$ cat config.mk
export PLATFORM = ihp-sg13g2
export DESIGN_NAME = step_clock_gen
export DESIGN_NICKNAME = d
export VERILOG_FILES = /design/src/rtl/step_clock_gen.sv
export SDC_FILE = /design/constraint.sdc
export NUM_CORES = 1
export LEC_CHECK = 0
export BUFFER_PORTS_ARGS = -buffer_cell sg13g2_buf_2
export CAP_MARGIN = 30
export CORE_MARGIN = 20
export CORE_UTILIZATION = 60
export CTS_CLUSTER_SIZE = 8
export DETAILED_ROUTE_END_ITERATION = 10
export PLACE_DENSITY = 0.82
export SETUP_SLACK_MARGIN = 0.15
export SLEW_MARGIN = 20
export SYNTH_ARGS = -nofsm -noshare
export SYNTH_HDL_FRONTEND = slang
export SYNTH_SLANG_ARGS = --single-unit
$ cat constraint.sdc
create_clock -name clk -period 2.6 [get_ports clk]
set_clock_uncertainty 0.2 [all_clocks]
set_input_delay 0.26 -clock clk [delete_from_list [all_inputs] [get_ports clk]]
set_output_delay 0.26 -clock clk [all_outputs]
set_load 0.05 [all_outputs]
$ cat src/rtl/step_clock_gen.sv
// Debounced single-step clock generator: one clean registered step_clk pulse per accepted button press.
// Optional free-running auto-step mode is enabled by defining STEP_AUTORUN_EN (adds the run port).
module step_clock_gen #(
  parameter int unsigned DEBOUNCE_CYCLES = 50000,
  parameter int unsigned PULSE_CYCLES    = 5000,
  parameter int unsigned RUN_DIV         = 25000000
) (
  input  logic       clk,
  input  logic       reset,
  input  logic       button,
  input  logic       enable,
`ifdef STEP_AUTORUN_EN
  input  logic       run,
`endif
  output logic       step_clk,
  output logic       step_pulse,
  output logic [7:0] ticks,
  output logic       busy
);

  localparam int unsigned CNT_MAX = (DEBOUNCE_CYCLES > PULSE_CYCLES) ? DEBOUNCE_CYCLES : PULSE_CYCLES;
  localparam int unsigned CNT_W   = $clog2(CNT_MAX + 1);
  localparam logic [CNT_W-1:0] DB_LAST    = CNT_W'(DEBOUNCE_CYCLES - 1);
  localparam logic [CNT_W-1:0] PULSE_LAST = CNT_W'(PULSE_CYCLES - 1);

  typedef enum logic [2:0] {
    IDLE     = 3'd0,
    PRESS_DB = 3'd1,
    HIGH     = 3'd2,
    WAIT_REL = 3'd3,
    REL_DB   = 3'd4
  } state_t;

  state_t           state, state_nxt;
  logic [CNT_W-1:0] cnt, cnt_nxt;
  logic             auto_src, auto_nxt;
  logic             enter_high;
  logic             sync1, btn_s;

`ifdef STEP_AUTORUN_EN
  localparam int unsigned DIV_W = $clog2(RUN_DIV + 1);
  localparam logic [DIV_W-1:0] DIV_LAST = DIV_W'(RUN_DIV - 1);
  logic [DIV_W-1:0] div, div_nxt;
`endif

  // Two-flop synchronizer for the raw button
  always_ff @(posedge clk or negedge reset) begin
    if (!reset) begin
      sync1 <= 1'b0;
      btn_s <= 1'b0;
    end else begin
      sync1 <= button;
      btn_s <= sync1;
    end
  end

  // Next-state logic; the same counter serves both debounce windows and the pulse width
  always_comb begin
    state_nxt  = state;
    cnt_nxt    = cnt;
    auto_nxt   = auto_src;
    enter_high = 1'b0;
`ifdef STEP_AUTORUN_EN
    div_nxt    = '0;
`endif
    case (state)
      IDLE: begin
        if (btn_s) begin
          state_nxt = PRESS_DB;
          cnt_nxt   = '0;
        end
`ifdef STEP_AUTORUN_EN
        else if (run && enable) begin
          if (div == DIV_LAST) begin
            state_nxt  = HIGH;
            cnt_nxt    = '0;
            auto_nxt   = 1'b1;
            enter_high = 1'b1;
          end else begin
            div_nxt = div + DIV_W'(1);
          end
        end
`endif
      end
      PRESS_DB: begin
        if (!btn_s) begin
          state_nxt = IDLE;
        end else if (cnt == DB_LAST) begin
          cnt_nxt = '0;
          if (enable) begin
            state_nxt  = HIGH;
            auto_nxt   = 1'b0;
            enter_high = 1'b1;
          end else begin
            state_nxt = WAIT_REL;
          end
        end else begin
          cnt_nxt = cnt + CNT_W'(1);
        end
      end
      HIGH: begin
        if (cnt == PULSE_LAST) begin
          cnt_nxt   = '0;
          state_nxt = auto_src ? IDLE : WAIT_REL;
        end else begin
          cnt_nxt = cnt + CNT_W'(1);
        end
      end
      WAIT_REL: begin
        if (!btn_s) begin
          state_nxt = REL_DB;
          cnt_nxt   = '0;
        end
      end
      REL_DB: begin
        if (btn_s) begin
          state_nxt = WAIT_REL;
        end else if (cnt == DB_LAST) begin
          state_nxt = IDLE;
          cnt_nxt   = '0;
        end else begin
          cnt_nxt = cnt + CNT_W'(1);
        end
      end
      default: begin
        state_nxt = WAIT_REL;
        cnt_nxt   = '0;
      end
    endcase
  end

  // State register; outputs are flops driven from the next state so they never glitch
  always_ff @(posedge clk or negedge reset) begin
    if (!reset) begin
      state      <= WAIT_REL;
      cnt        <= '0;
      auto_src   <= 1'b0;
      step_clk   <= 1'b0;
      step_pulse <= 1'b0;
      ticks      <= 8'd0;
      busy       <= 1'b1;
`ifdef STEP_AUTORUN_EN
      div        <= '0;
`endif
    end else begin
      state      <= state_nxt;
      cnt        <= cnt_nxt;
      auto_src   <= auto_nxt;
      step_clk   <= (state_nxt == HIGH);
      step_pulse <= enter_high;
      ticks      <= ticks + 8'(enter_high);
      busy       <= (state_nxt != IDLE);
`ifdef STEP_AUTORUN_EN
      div        <= div_nxt;
`endif
    end
  end

endmodule
== Word level (Yosys, flattened, before mapping) ==
Cells that the tools add are included.

* Flip-flop bits (word level): 32
* Word-level logic and storage cells: 44

* Add/sub/neg operators: 2
* Eq/ne operators: 11
* Mux-type cells: 20
* Reductions and logical operators: 3

{| class="wikitable"
|+ Operators by type and width
! cell !! count
|-
| $mux W16 || 6
|-
| $pmux W16 S5 || 1
|-
| $mux W3 || 7
|-
| $add A16 B1 Y16 const B || 1
|-
| $eq A16 B13 Y1 const B || 1
|-
| $eq A16 B16 Y1 const B || 1
|-
| $pmux W3 S5 || 1
|-
| $eq A3 B2 Y1 const B || 3
|-
| $add A8 B1 Y8 || 1
|-
| $ne A2 B2 Y1 const B || 4
|-
| $mux W1 || 5
|-
| $reduce_and A4 Y1 || 1
|-
| $eq A3 B1 Y1 const B || 1
|-
| $eq A3 B3 Y1 const B || 1
|-
| $logic_not A3 Y1 || 1
|-
| $reduce_bool A3 Y1 || 1
|}

== Logic depth before layout (Yosys ltp) ==
Gate-level depths: netlist (run 1).

* Word-level depth: 5
* Gate-level depth with buffers: 8

== Worst setup path after synthesis (run 1) ==
No wires, ideal clock.

* Path type: reg-to-reg
* Start point: register cnt[11]
* End point: register ticks[6]
* Arrival time: 1.030 ns
* Slack: 1.241 ns
* Stages on the path, launching flop included: 7
* Path buffers: 1
* Cells stage by stage: dfrbpq_1 -> or4_1 -> nor2_2 -> and4_1 -> buf_4 -> nand4_1 -> xnor2_1

* Cells in the longest elaborated chain, start to end: 5

{| class="wikitable"
|+ RTL lines
! what !! RTL line !! source
|-
| from (decl) || 35 || <nowiki>logic [CNT_W-1:0] cnt, cnt_nxt;</nowiki>
|-
| from (signal assigned) || 147 || <nowiki>cnt <= cnt_nxt;</nowiki>
|-
| $eq A16 B16 Y1 || 88 || <nowiki>end else if (cnt == DB_LAST) begin</nowiki>
|-
| $mux W1 || 88 ||
|-
| $mux W1 || 86 || <nowiki>if (!btn_s) begin</nowiki>
|-
| $mux W1 || 66 || <nowiki>case (state)</nowiki>
|-
| $add A8 B1 Y8 || 151 || <nowiki>ticks <= ticks + 8'(enter_high);</nowiki>
|-
| to (signal assigned) || 151 ||
|-
| to (decl) || 17 || <nowiki>output logic [7:0] ticks,</nowiki>
|}

No other way between the ends.
A chain may end at the register's enable or synchronous reset.

== Worst setup path after layout (run 1) ==
* Start point: register state[0]
* End point: register cnt[13]

* Cells in the longest elaborated chain, start to end: 3
* Elaborated cells on any way between the ends: 11
* Classes of those cells: 8 x eq/ne; 1 x mux; 2 x reduce/logical

{| class="wikitable"
|+ RTL lines
! what !! RTL line !! source
|-
| from (decl) || 34 || <nowiki>state_t state, state_nxt;</nowiki>
|-
| from (signal assigned) || 146 || <nowiki>state <= state_nxt;</nowiki>
|-
| $eq A3 B2 Y1, or another cell as far along || 66 ||
|-
| $ne A2 B2 Y1 (no line) || -- ||
|-
| $reduce_and A4 Y1 (no line) || -- ||
|}

Several ways; a longest one is shown, not always the timed one.

==> flow_metrics.py, run 1 <==
metrics = {
    "logic_synthesis": {
        "synth-seq-area-share_pct": 47.0,
        "syn_inst": 208,
        "synth_compound_area_share_pct": 16.4,
        "synth_common_cells": "dfrbpq_1, o21ai_1, a21oi_1",
        "synth_comb_area_leader": "simple AND/OR/NAND/NOR gates",
        "ys_types": 32,
        "synth_top_area_cell": "dfrbpq_1",
        "synth.most_common_cell": "dfrbpq_1",
        "ys_seq_elements": 32,
        "synth_xor_area_share_pct": 4.35,
        "ys_warn_count": 1,
        "synth_mux_area_share_pct": 0,
        "avgSynthCellArea_sq_um": 16.0,
        "synth_top_cell_area_share_pct": 47.0,
        "synth_fp_nets": 212,
        "netlist_area_sq_um": 3340,
        "yosys.area_share.simple_pct": 26.9,
        "synth.top_cells.by_area": "dfrbpq_1, o21ai_1, a21oi_1, xnor2_1, a221oi_1",
        "synth_flop_cell": "dfrbpq_1",
    },
    "global_route": {
        "grt_pass1_wl_um": 10200,
        "grt_pass1_vias": 1630,
        "grt_max_degree": 9,
        "grt_overflow": 0,
        "antenna_found_initial": 0,
        "track_usage_pct": 7.22,
    },
    "drt": {
        "dr.pass1.iters": 4,
        "avgRoutedWirePerCell_um": 27.2,
        "viasPerCell": 7.44,
        "wl_metal4_um": 573,
        "vias": 1757,
        "drc": 0,
        "ant_nets": 0,
        "drtIter0Drc": 164,
        "wirelength_um": 6410,
        "wl_metal3_um": 2640,
        "drt-metal2-wl_um": 3190,
    },
    "die": {
        "die_w_um": 115,
        "n_tap_cell": 0,
        "core_sq_um": 5340,
        "row_count": 19,
        "floorplan.die_area_sq_um": 13100,
        "die_h_um": 115,
        "io_pins": 15,
        "start_util_pct": 62.4,
    },
    "final_layout": {
        "flow.area_growth_from_synthesis_pct": 8.27,
        "fin_area_sq_um": 3610,
        "n_antenna_cell": 0,
        "fillCellCount": 267,
        "drive_gt1_share_pct": 11.4,
        "final_nets": 242,
    },
    "timing": {
        "worst_pin_slew_ns": 0.428,
        "drv_fanout": 0,
        "drv_slew": 0,
        "setup_viol": 0,
        "rsz0062_at_grt": "no",
        "fin_setup_tns_ns": 0,
        "fin_crit_sh_pct": 72.8,
        "finalHoldViolCount": 0,
        "slew_headroom_pct": 82.9,
        "min_period_ns": 1.89,
        "fmax_ghz": 0.528,
    },
    "critical_path": {
        "r2r_slack_ns": 0.71,
        "worst-setup-path-type": "flip-flop to flip-flop",
        "r2r_start": "state[0]",
        "startpoint": "state[0]",
        "cp.required_ns": 2.50,
        "path_max_fanout": 8,
        "worstPathArrival_ns": 1.80,
        "endpoint_kind": "flip-flop",
        "ff2ff_path_depth": 8,
        "crit_path_start_kind": "flip-flop",
        "crit-reg2reg-capture": "cnt[13]",
    },
    "status": {
        "outcome": "finished clean",
    },
    "power": {
        "powerDensity_nw_per_um2": 251,
        "power_leakage_nw": 124,
        "ir_drop_mv": 3.61,
    },
    "clock_network": {
        "tritoncts": "done",
        "cts_root_buf": "buf_4",
        "clk_latency_ns": 0.22,
        "post-cts-setup-buffer-count": 0,
        "clk_path_buf_depth": 2,
        "clock-sinks": 32,
        "h-tree-depth": 3,
        "cts_buffers": 9,
        "clkTransAtPathRegs_ns": 0.04,
        "ctsResizeCount": 0,
    },
    "place": {
        "place_congestion": 0.477,
        "post-dp-hpwl_um": 4820,
        "io_buffers": 14,
        "placedInstanceArea_sq_um": 3450,
    },
    "run": {
        "drv_cap": 0,
    },
    "min_path": {
        "min_path_type": "input port to asynchronous set/reset pin",
    },
}
## what timing repair did
action | 4_1_cts | 5_1_grt
endpoints found under the hold margin | 2 | 0
setup endpoints to repair | 0 | 0
hold buffers | 2 | 0
## metrics by stage
stage / power (mW) / std cells / util [%] / setup slack, ns / hold slack (ns)
floorplan: 0.663 / 208 / - / 1.24 / -0.0164
global placement: 0.672 / 225 / 64.6 / 0.912 / -0.0145
detailed placement: 0.673 / 225 / 64.6 / 0.767 / -0.0122
CTS: 0.910 / 236 / 67.6 / 0.755 / 0.0368
global route: 0.928 / 236 / 67.6 / 0.609 / 0.0245
finish: 0.906 / 236 / 67.6 / 0.706 / 0.0405
## power by group
part           switching [mW]  internal (mW)  total [mW]
clock network           0.112          0.126       0.238
logic                 0.00977        0.00471      0.0145
registers            0.000778          0.653       0.653
total                   0.123          0.784       0.906
## critical path: stages (launching register included)
cell      delay, ns
dfrbpq_1       0.24
buf_1          0.15
nor2_1         0.19
a21oi_1        0.13
o21ai_1        0.22
buf_1          0.23
buf_1          0.21
a21o_1         0.11
a21o_1         0.10
## worst max-delay path by stage
stage	endpoint	slack, ns	cells after the start
4_1_cts	cnt[13]	0.76	8
3_5_place_dp	cnt[13]	0.77	8
5_1_grt	cnt[10]	0.61	8
6_report	cnt[13]	0.71	8
3_3_place_gp	cnt[10]	0.91	8
2_1_floorplan	ticks[6]	1.24	6
## placed cells by master (no fill, tap or decap), types with 9 or more instances in the layout
cell type  instances
nor2_1            10
o21ai_1           18
nand2_1           14
buf_1             13
a21oi_1           15
dfrbpq_1          32
inv_1             13
xnor2_1            9
buf_2             14
buf_4              9
nand3_1           12
nand4_1           10
## cell type report
class	count	area (sq um)	share of cell area [%]
multi-input cells	153	1590	44.0
flip-flops and latches	32	1570	43.4
repair buffers	29	254	7.03
clock buffers	9	131	3.62
inverters	13	70.8	1.96
## cells by family (layout without fill, tap and decap cells)
kind of cell              Yosys count  in the layout
and+or+nand+nor                    91             91
AOI/OAI and AO/OA                  52             52
DFF                                32             32
buffers and inverters              23             51
xor gates and xnor gates           10             10
## state kept, by name, indices dropped and copies added (netlist names)
signal / cells
state: 3
busy: 1
btn_s: 1
step_clk: 1
cnt: 16
step_pulse: 1
ticks: 8
sync1: 1
## routing by layer
metal   part of all wire (%)  up-vias  global-route usage, %
Metal1                     -      836                      -
Metal4                   8.9        2                  0.337
Metal3                    41      107                   10.8
Metal2                    50      812                   18.8
Metal5                  0.16        -                      0
No activity file was read; power rests on OpenSTA's default activity.
==> run 2, diff against run 1 <==
--- a/config.mk
+++ b/config.mk
@@ -8,10 +8,10 @@
 export BUFFER_PORTS_ARGS = -buffer_cell sg13g2_buf_2
 export CAP_MARGIN = 30
 export CORE_MARGIN = 20
-export CORE_UTILIZATION = 60
+export CORE_UTILIZATION = 59
 export CTS_CLUSTER_SIZE = 8
 export DETAILED_ROUTE_END_ITERATION = 10
-export PLACE_DENSITY = 0.82
+export PLACE_DENSITY = 0.81
 export SETUP_SLACK_MARGIN = 0.15
 export SLEW_MARGIN = 20
 export SYNTH_ARGS = -nofsm -noshare
==> constraint.sdc (replaced) <==
create_clock -name clk -period 2 [get_ports clk]
set_clock_uncertainty 0.2 [all_clocks]
set_input_delay 0.2 -clock clk [delete_from_list [all_inputs] [get_ports clk]]
set_output_delay 0.2 -clock clk [all_outputs]
set_load 0.05 [all_outputs]
==> flow_metrics.py, run 2 (same netlist as run 1, synthesis figures left out) <==
metrics = {
    "final_layout": {
        "layout_common_cells": "dfrbpq_1, o21ai_1, buf_1",
        "final_nets": 247,
        "fillCellCount": 245,
        "seqCellArea_sq_um": 1570,
        "final_common_cell": "dfrbpq_1",
        "regMostFlops": "cnt",
        "largest_reg_flops": 16,
        "n_antenna_cell": 0,
        "largestRegisters": "cnt x16, ticks x8, state x3",
        "multi_input_area_sq_um": 1590,
        "flow.area_growth_from_synthesis_pct": 9.62,
        "final_util_pct": 68.0,
        "drive_gt1_share_pct": 11.2,
    },
    "die": {
        "core_sq_um": 5380,
        "io_pins": 15,
        "die_w_um": 115,
        "die_h_um": 115,
        "floorplan.die_area_sq_um": 13300,
        "n_tap_cell": 0,
        "row_count": 19,
        "start_util_pct": 62.0,
    },
    "place": {
        "post-dp-hpwl_um": 4600,
        "io_buffers": 14,
        "place_congestion": 0.485,
        "dp_slack_ns": 0.333,
    },
    "drt": {
        "drt-metal2-wl_um": 2970,
        "viasPerCell": 7.08,
        "wirelength_um": 5930,
        "wl_metal3_um": 2540,
        "wl_metal4_um": 419,
        "dr.pass1.iters": 4,
        "drtIter0Drc": 141,
        "ant_nets": 0,
        "drc": 0,
        "vias": 1707,
        "avgRoutedWirePerCell_um": 24.6,
    },
    "critical_path": {
        "critPathMaxStageDelay_ns": 0.32,
        "ff2ff_path_depth": 7,
        "worstPathArrival_ns": 1.55,
        "r2r_slack_ns": 0.35,
        "slowest_stage": "o21ai_1",
        "crit_path_start_kind": "flip-flop",
        "crit_chain": "buf_1 > nor2_1 > a21oi_1 > o21ai_1 > buf_1 > a21o_1 > a21o_1",
        "path_max_fanout": 8,
        "r2r_start": "state[1]",
        "crit-reg2reg-capture": "cnt[13]",
        "cp.required_ns": 1.90,
        "worst-setup-path-type": "flip-flop to flip-flop",
        "endpoint_kind": "flip-flop",
    },
    "clock_network": {
        "tritoncts": "done",
        "cts_root_buf": "buf_4",
        "clock-sinks": 32,
        "h-tree-depth": 3,
        "clk_path_buf_depth": 2,
        "clk_latency_ns": 0.22,
        "cts_buffers": 9,
        "clkTransAtPathRegs_ns": 0.04,
    },
    "min_path": {
        "holdPathEnd": "btn_s",
        "hold_path_depth": 0,
        "min_path_type": "flip-flop to flip-flop",
        "min-delay-start": "sync1",
    },
    "timing": {
        "min_period_ns": 1.65,
        "fin_crit_sh_pct": 82.4,
        "rsz0062_at_grt": "no",
        "worst_pin_slew_ns": 0.381,
        "finalHoldViolCount": 0,
        "setup_viol": 0,
        "fmax_ghz": 0.607,
        "drv_slew": 0,
        "timing.final.ws_setup_ns": 0.353,
        "slew_headroom_pct": 84.8,
        "whs_ns": 0.00346,
        "drv_fanout": 0,
        "fin_setup_tns_ns": 0,
    },
    "global_route": {
        "track_usage_pct": 6.39,
        "grt_pass1_wl_um": 9650,
        "grt_max_degree": 9,
        "grt_overflow": 0,
        "grt_pass1_vias": 1598,
        "antenna_found_initial": 0,
    },
    "run": {
        "drv_cap": 0,
    },
    "power": {
        "power_leakage_nw": 129,
        "powerDensity_nw_per_um2": 322,
        "ir_drop_mv": 4.46,
    },
    "status": {
        "outcome": "finished clean",
    },
}
==> run 2: cell types whose count changed in the layout (fill, tap and decap cells not counted) <==
cell           delta
buf_1             +4
dlygate4sd3_1     +1
==> run 2: cell type report <==
class / instances / area share [%]
Multi-Input combinational cell: 153 / 43.5
Sequential cell: 32 / 42.9
Timing Repair Buffer: 34 / 8.18
Inverter: 13 / 1.93
Clock buffer: 9 / 3.57
==> run 2: critical path, delay by kind of cell (launching register included) <==
family | cells | cell delay (ns)
AOI/OAI and AO/OA | 4 | 0.62
buffers and inverters | 2 | 0.34
DFF | 1 | 0.21
and+or+nand+nor | 1 | 0.16
==> run 2: how the worst max path moves through the flow <==
stage             start  cells past startpoint  endpoint  slack, ns
2_1_floorplan   cnt[11]                      6  ticks[6]       0.64
3_3_place_gp   state[1]                      6   cnt[14]       0.42
3_5_place_dp   state[1]                      6   cnt[14]       0.33
4_1_cts        state[1]                      6   cnt[14]       0.30
5_1_grt        state[1]                      7   cnt[13]       0.24
6_report       state[1]                      7   cnt[13]       0.35
==> run 2: repair_timing <==
action / 4_1_cts / 5_1_grt
endpoints found under the hold margin: 4 / 0
setup buffers: 0 / 2
endpoints found under the setup margin: 0 / 1
hold buffers: 3 / 0
gates resized for setup: 0 / 0
==> run 2: metrics by stage <==
| step | instance area, sq um | instances | power, mW |
|---|---|---|---|
| detailed placement | 3460 | 227 | 0.875 |
| global placement | 3460 | 227 | 0.874 |
| global route | 3660 | 241 | 1.21 |
| CTS | 3640 | 239 | 1.18 |
| finish | 3660 | 241 | 1.18 |
| floorplan | 3340 | 208 | 0.862 |
==> run 2: metal layers <==
layer	GRT usage [%]	part of all wire, %
Metal5	0	0
Metal3	9.63	43
Metal2	16.8	50
Metal4	0.106	7.1
==> run 2: where the power goes <==
group	total, mW	internal, mW	switching [mW]
clock network	0.310	0.164	0.146
logic	0.0195	0.00717	0.0123
registers	0.849	0.848	0.000961
==> run 3, diff against run 2 <==
==> constraint.sdc (replaced) <==
create_clock -name clk -period 1.6 [get_ports clk]
set_clock_uncertainty 0.2 [all_clocks]
set_input_delay 0.16 -clock clk [delete_from_list [all_inputs] [get_ports clk]]
set_output_delay 0.16 -clock clk [all_outputs]
set_load 0.05 [all_outputs]
==> flow_metrics.py, run 3 (same netlist as run 1, synthesis figures left out) <==
metrics = {
    "global_route": {
        "grt_pass1_vias": 1594,
        "grt_max_degree": 9,
        "track_usage_pct": 6.50,
        "grt_overflow": 0,
        "grt_pass1_wl_um": 9880,
        "antenna_found_initial": 0,
    },
    "timing": {
        "rsz0062_at_grt": "yes",
        "timing.final.ws_setup_ns": 0.146,
        "slew_headroom_pct": 90.8,
        "worst_pin_slew_ns": 0.231,
        "setup_viol": 0,
        "whs_ns": 0.0686,
        "finalHoldViolCount": 0,
        "drv_slew": 0,
        "min_period_ns": 1.45,
        "fin_crit_sh_pct": 90.9,
        "fmax_ghz": 0.688,
        "drv_fanout": 0,
        "fin_setup_tns_ns": 0,
    },
    "final_layout": {
        "final_common_cell": "buf_1",
        "flow.area_growth_from_synthesis_pct": 18.7,
        "layout_common_cells": "buf_1, buf_2, dfrbpq_1",
        "final_nets": 275,
        "regMostFlops": "cnt",
        "fin_area_sq_um": 3960,
        "largestRegisters": "cnt x16, ticks x8, state x3",
        "n_antenna_cell": 0,
        "drive_gt1_share_pct": 21.9,
        "largest_reg_flops": 16,
        "final_util_pct": 73.6,
        "finalNonFillerCells": 269,
    },
    "min_path": {
        "min_path_type": "flip-flop to flip-flop",
        "hold_path_depth": 1,
        "holdPathEnd": "ticks[7]",
        "min-delay-start": "ticks[7]",
    },
    "power": {
        "total_power_mw": 1.48,
        "power_leakage_nw": 116,
        "powerDensity_nw_per_um2": 373,
        "ir_drop_mv": 8.26,
    },
    "critical_path": {
        "critPathTopFamily": "simple AND/OR/NAND/NOR gates",
        "path_max_fanout": 4,
        "worst-setup-path-type": "flip-flop to flip-flop",
        "critPathMaxStageDelay_ns": 0.24,
        "crit_chain": "or4_1 > nor2_2 > buf_2 > nand4_1 > a221oi_1 > and3_1",
        "crit-reg2reg-capture": "busy",
        "endpoint_kind": "flip-flop",
        "r2r_slack_ns": 0.15,
        "worstPathArrival_ns": 1.35,
        "crit_buf_inv": 1,
        "r2r_start": "cnt[11]",
        "crit_path_start_kind": "flip-flop",
        "ff2ff_path_depth": 6,
        "slowest_stage": "a221oi_1",
        "cp.required_ns": 1.50,
    },
    "die": {
        "row_count": 19,
        "die_w_um": 115,
        "start_util_pct": 62.0,
        "io_pins": 15,
        "floorplan.die_area_sq_um": 13300,
        "core_sq_um": 5380,
        "n_tap_cell": 0,
        "die_h_um": 115,
    },
    "place": {
        "dpl.cell_count": 229,
        "dp_slack_ns": 0.0856,
        "place_congestion": 0.525,
        "post-dp-hpwl_um": 4700,
        "io_buffers": 14,
        "placedInstanceArea_sq_um": 3480,
    },
    "clock_network": {
        "clk_latency_ns": 0.22,
        "cts_buffers": 9,
        "clk_path_buf_depth": 2,
        "h-tree-depth": 3,
        "tritoncts": "done",
        "clock-sinks": 32,
        "cts_root_buf": "buf_4",
        "clkTransAtPathRegs_ns": 0.04,
    },
    "drt": {
        "drtIter0Drc": 181,
        "top_layer": "Metal4",
        "dr.pass1.iters": 4,
        "wl_metal4_um": 647,
        "wirelength_um": 6770,
        "drt-metal2-wl_um": 3500,
        "wl_metal3_um": 2620,
        "avgRoutedWirePerCell_um": 25.1,
        "drc": 0,
        "viasPerCell": 6.96,
        "vias": 1873,
        "ant_nets": 0,
    },
    "run": {
        "drv_cap": 0,
    },
    "status": {
        "outcome": "finished clean",
    },
}
## run 3: cell count changes in the layout (fill, tap and decap cells not counted), moves of 9 or more
cell / change
buf_2: +9
dfrbpq_1: -12
dfrbpq_2: +12
buf_1: +17
## run 3: worst max path at each step
| stage | start | end | slack [ns] | depth (start not counted) |
|---|---|---|---|---|
| finish | cnt[11] | busy | 0.15 | 6 |
| global route | cnt[9] | step_clk | 0.06 | 6 |
| CTS | cnt[11] | ticks[4] | 0.16 | 5 |
| detailed placement | cnt[11] | cnt[14] | 0.09 | 5 |
| global placement | cnt[0] | ticks[7] | 0.14 | 5 |
| floorplan | cnt[11] | ticks[6] | 0.24 | 6 |
## run 3: cell type report
cell class	count	area [sq um]
Clock buffer	9	131
Fill cell	222	1420
Inverter	13	74.4
Multi-Input combinational cell	153	1630
Sequential cell	32	1590
Timing Repair Buffer	62	535
## run 3: where the power goes
part           internal (mW)  switching (mW)
sequential              1.06         0.00159
clock                  0.205           0.182
combinational         0.0105          0.0160
total                   1.28           0.199
## run 3: metal layers
layer   vias up  track usage (%)
Metal1      899                -
Metal2      848             17.6
Metal3      126             9.37
Metal4        0            0.106
Metal5        -                0
## run 3: worst reg2reg max path, stage by stage, from the launching register on
cell and delay, ns:
dfrbpq_2 0.20, or4_1 0.23, nor2_2 0.10, buf_2 0.12
nand4_1 0.10, a221oi_1 0.24, and3_1 0.16
## run 3: repair_timing
action,4_1_cts,5_1_grt
setup buffers,5,22
pin swaps,4,19
gates resized for setup,5,22
hold endpoints to repair,6,0
endpoints found under the setup margin,10,26
hold buffers,4,0
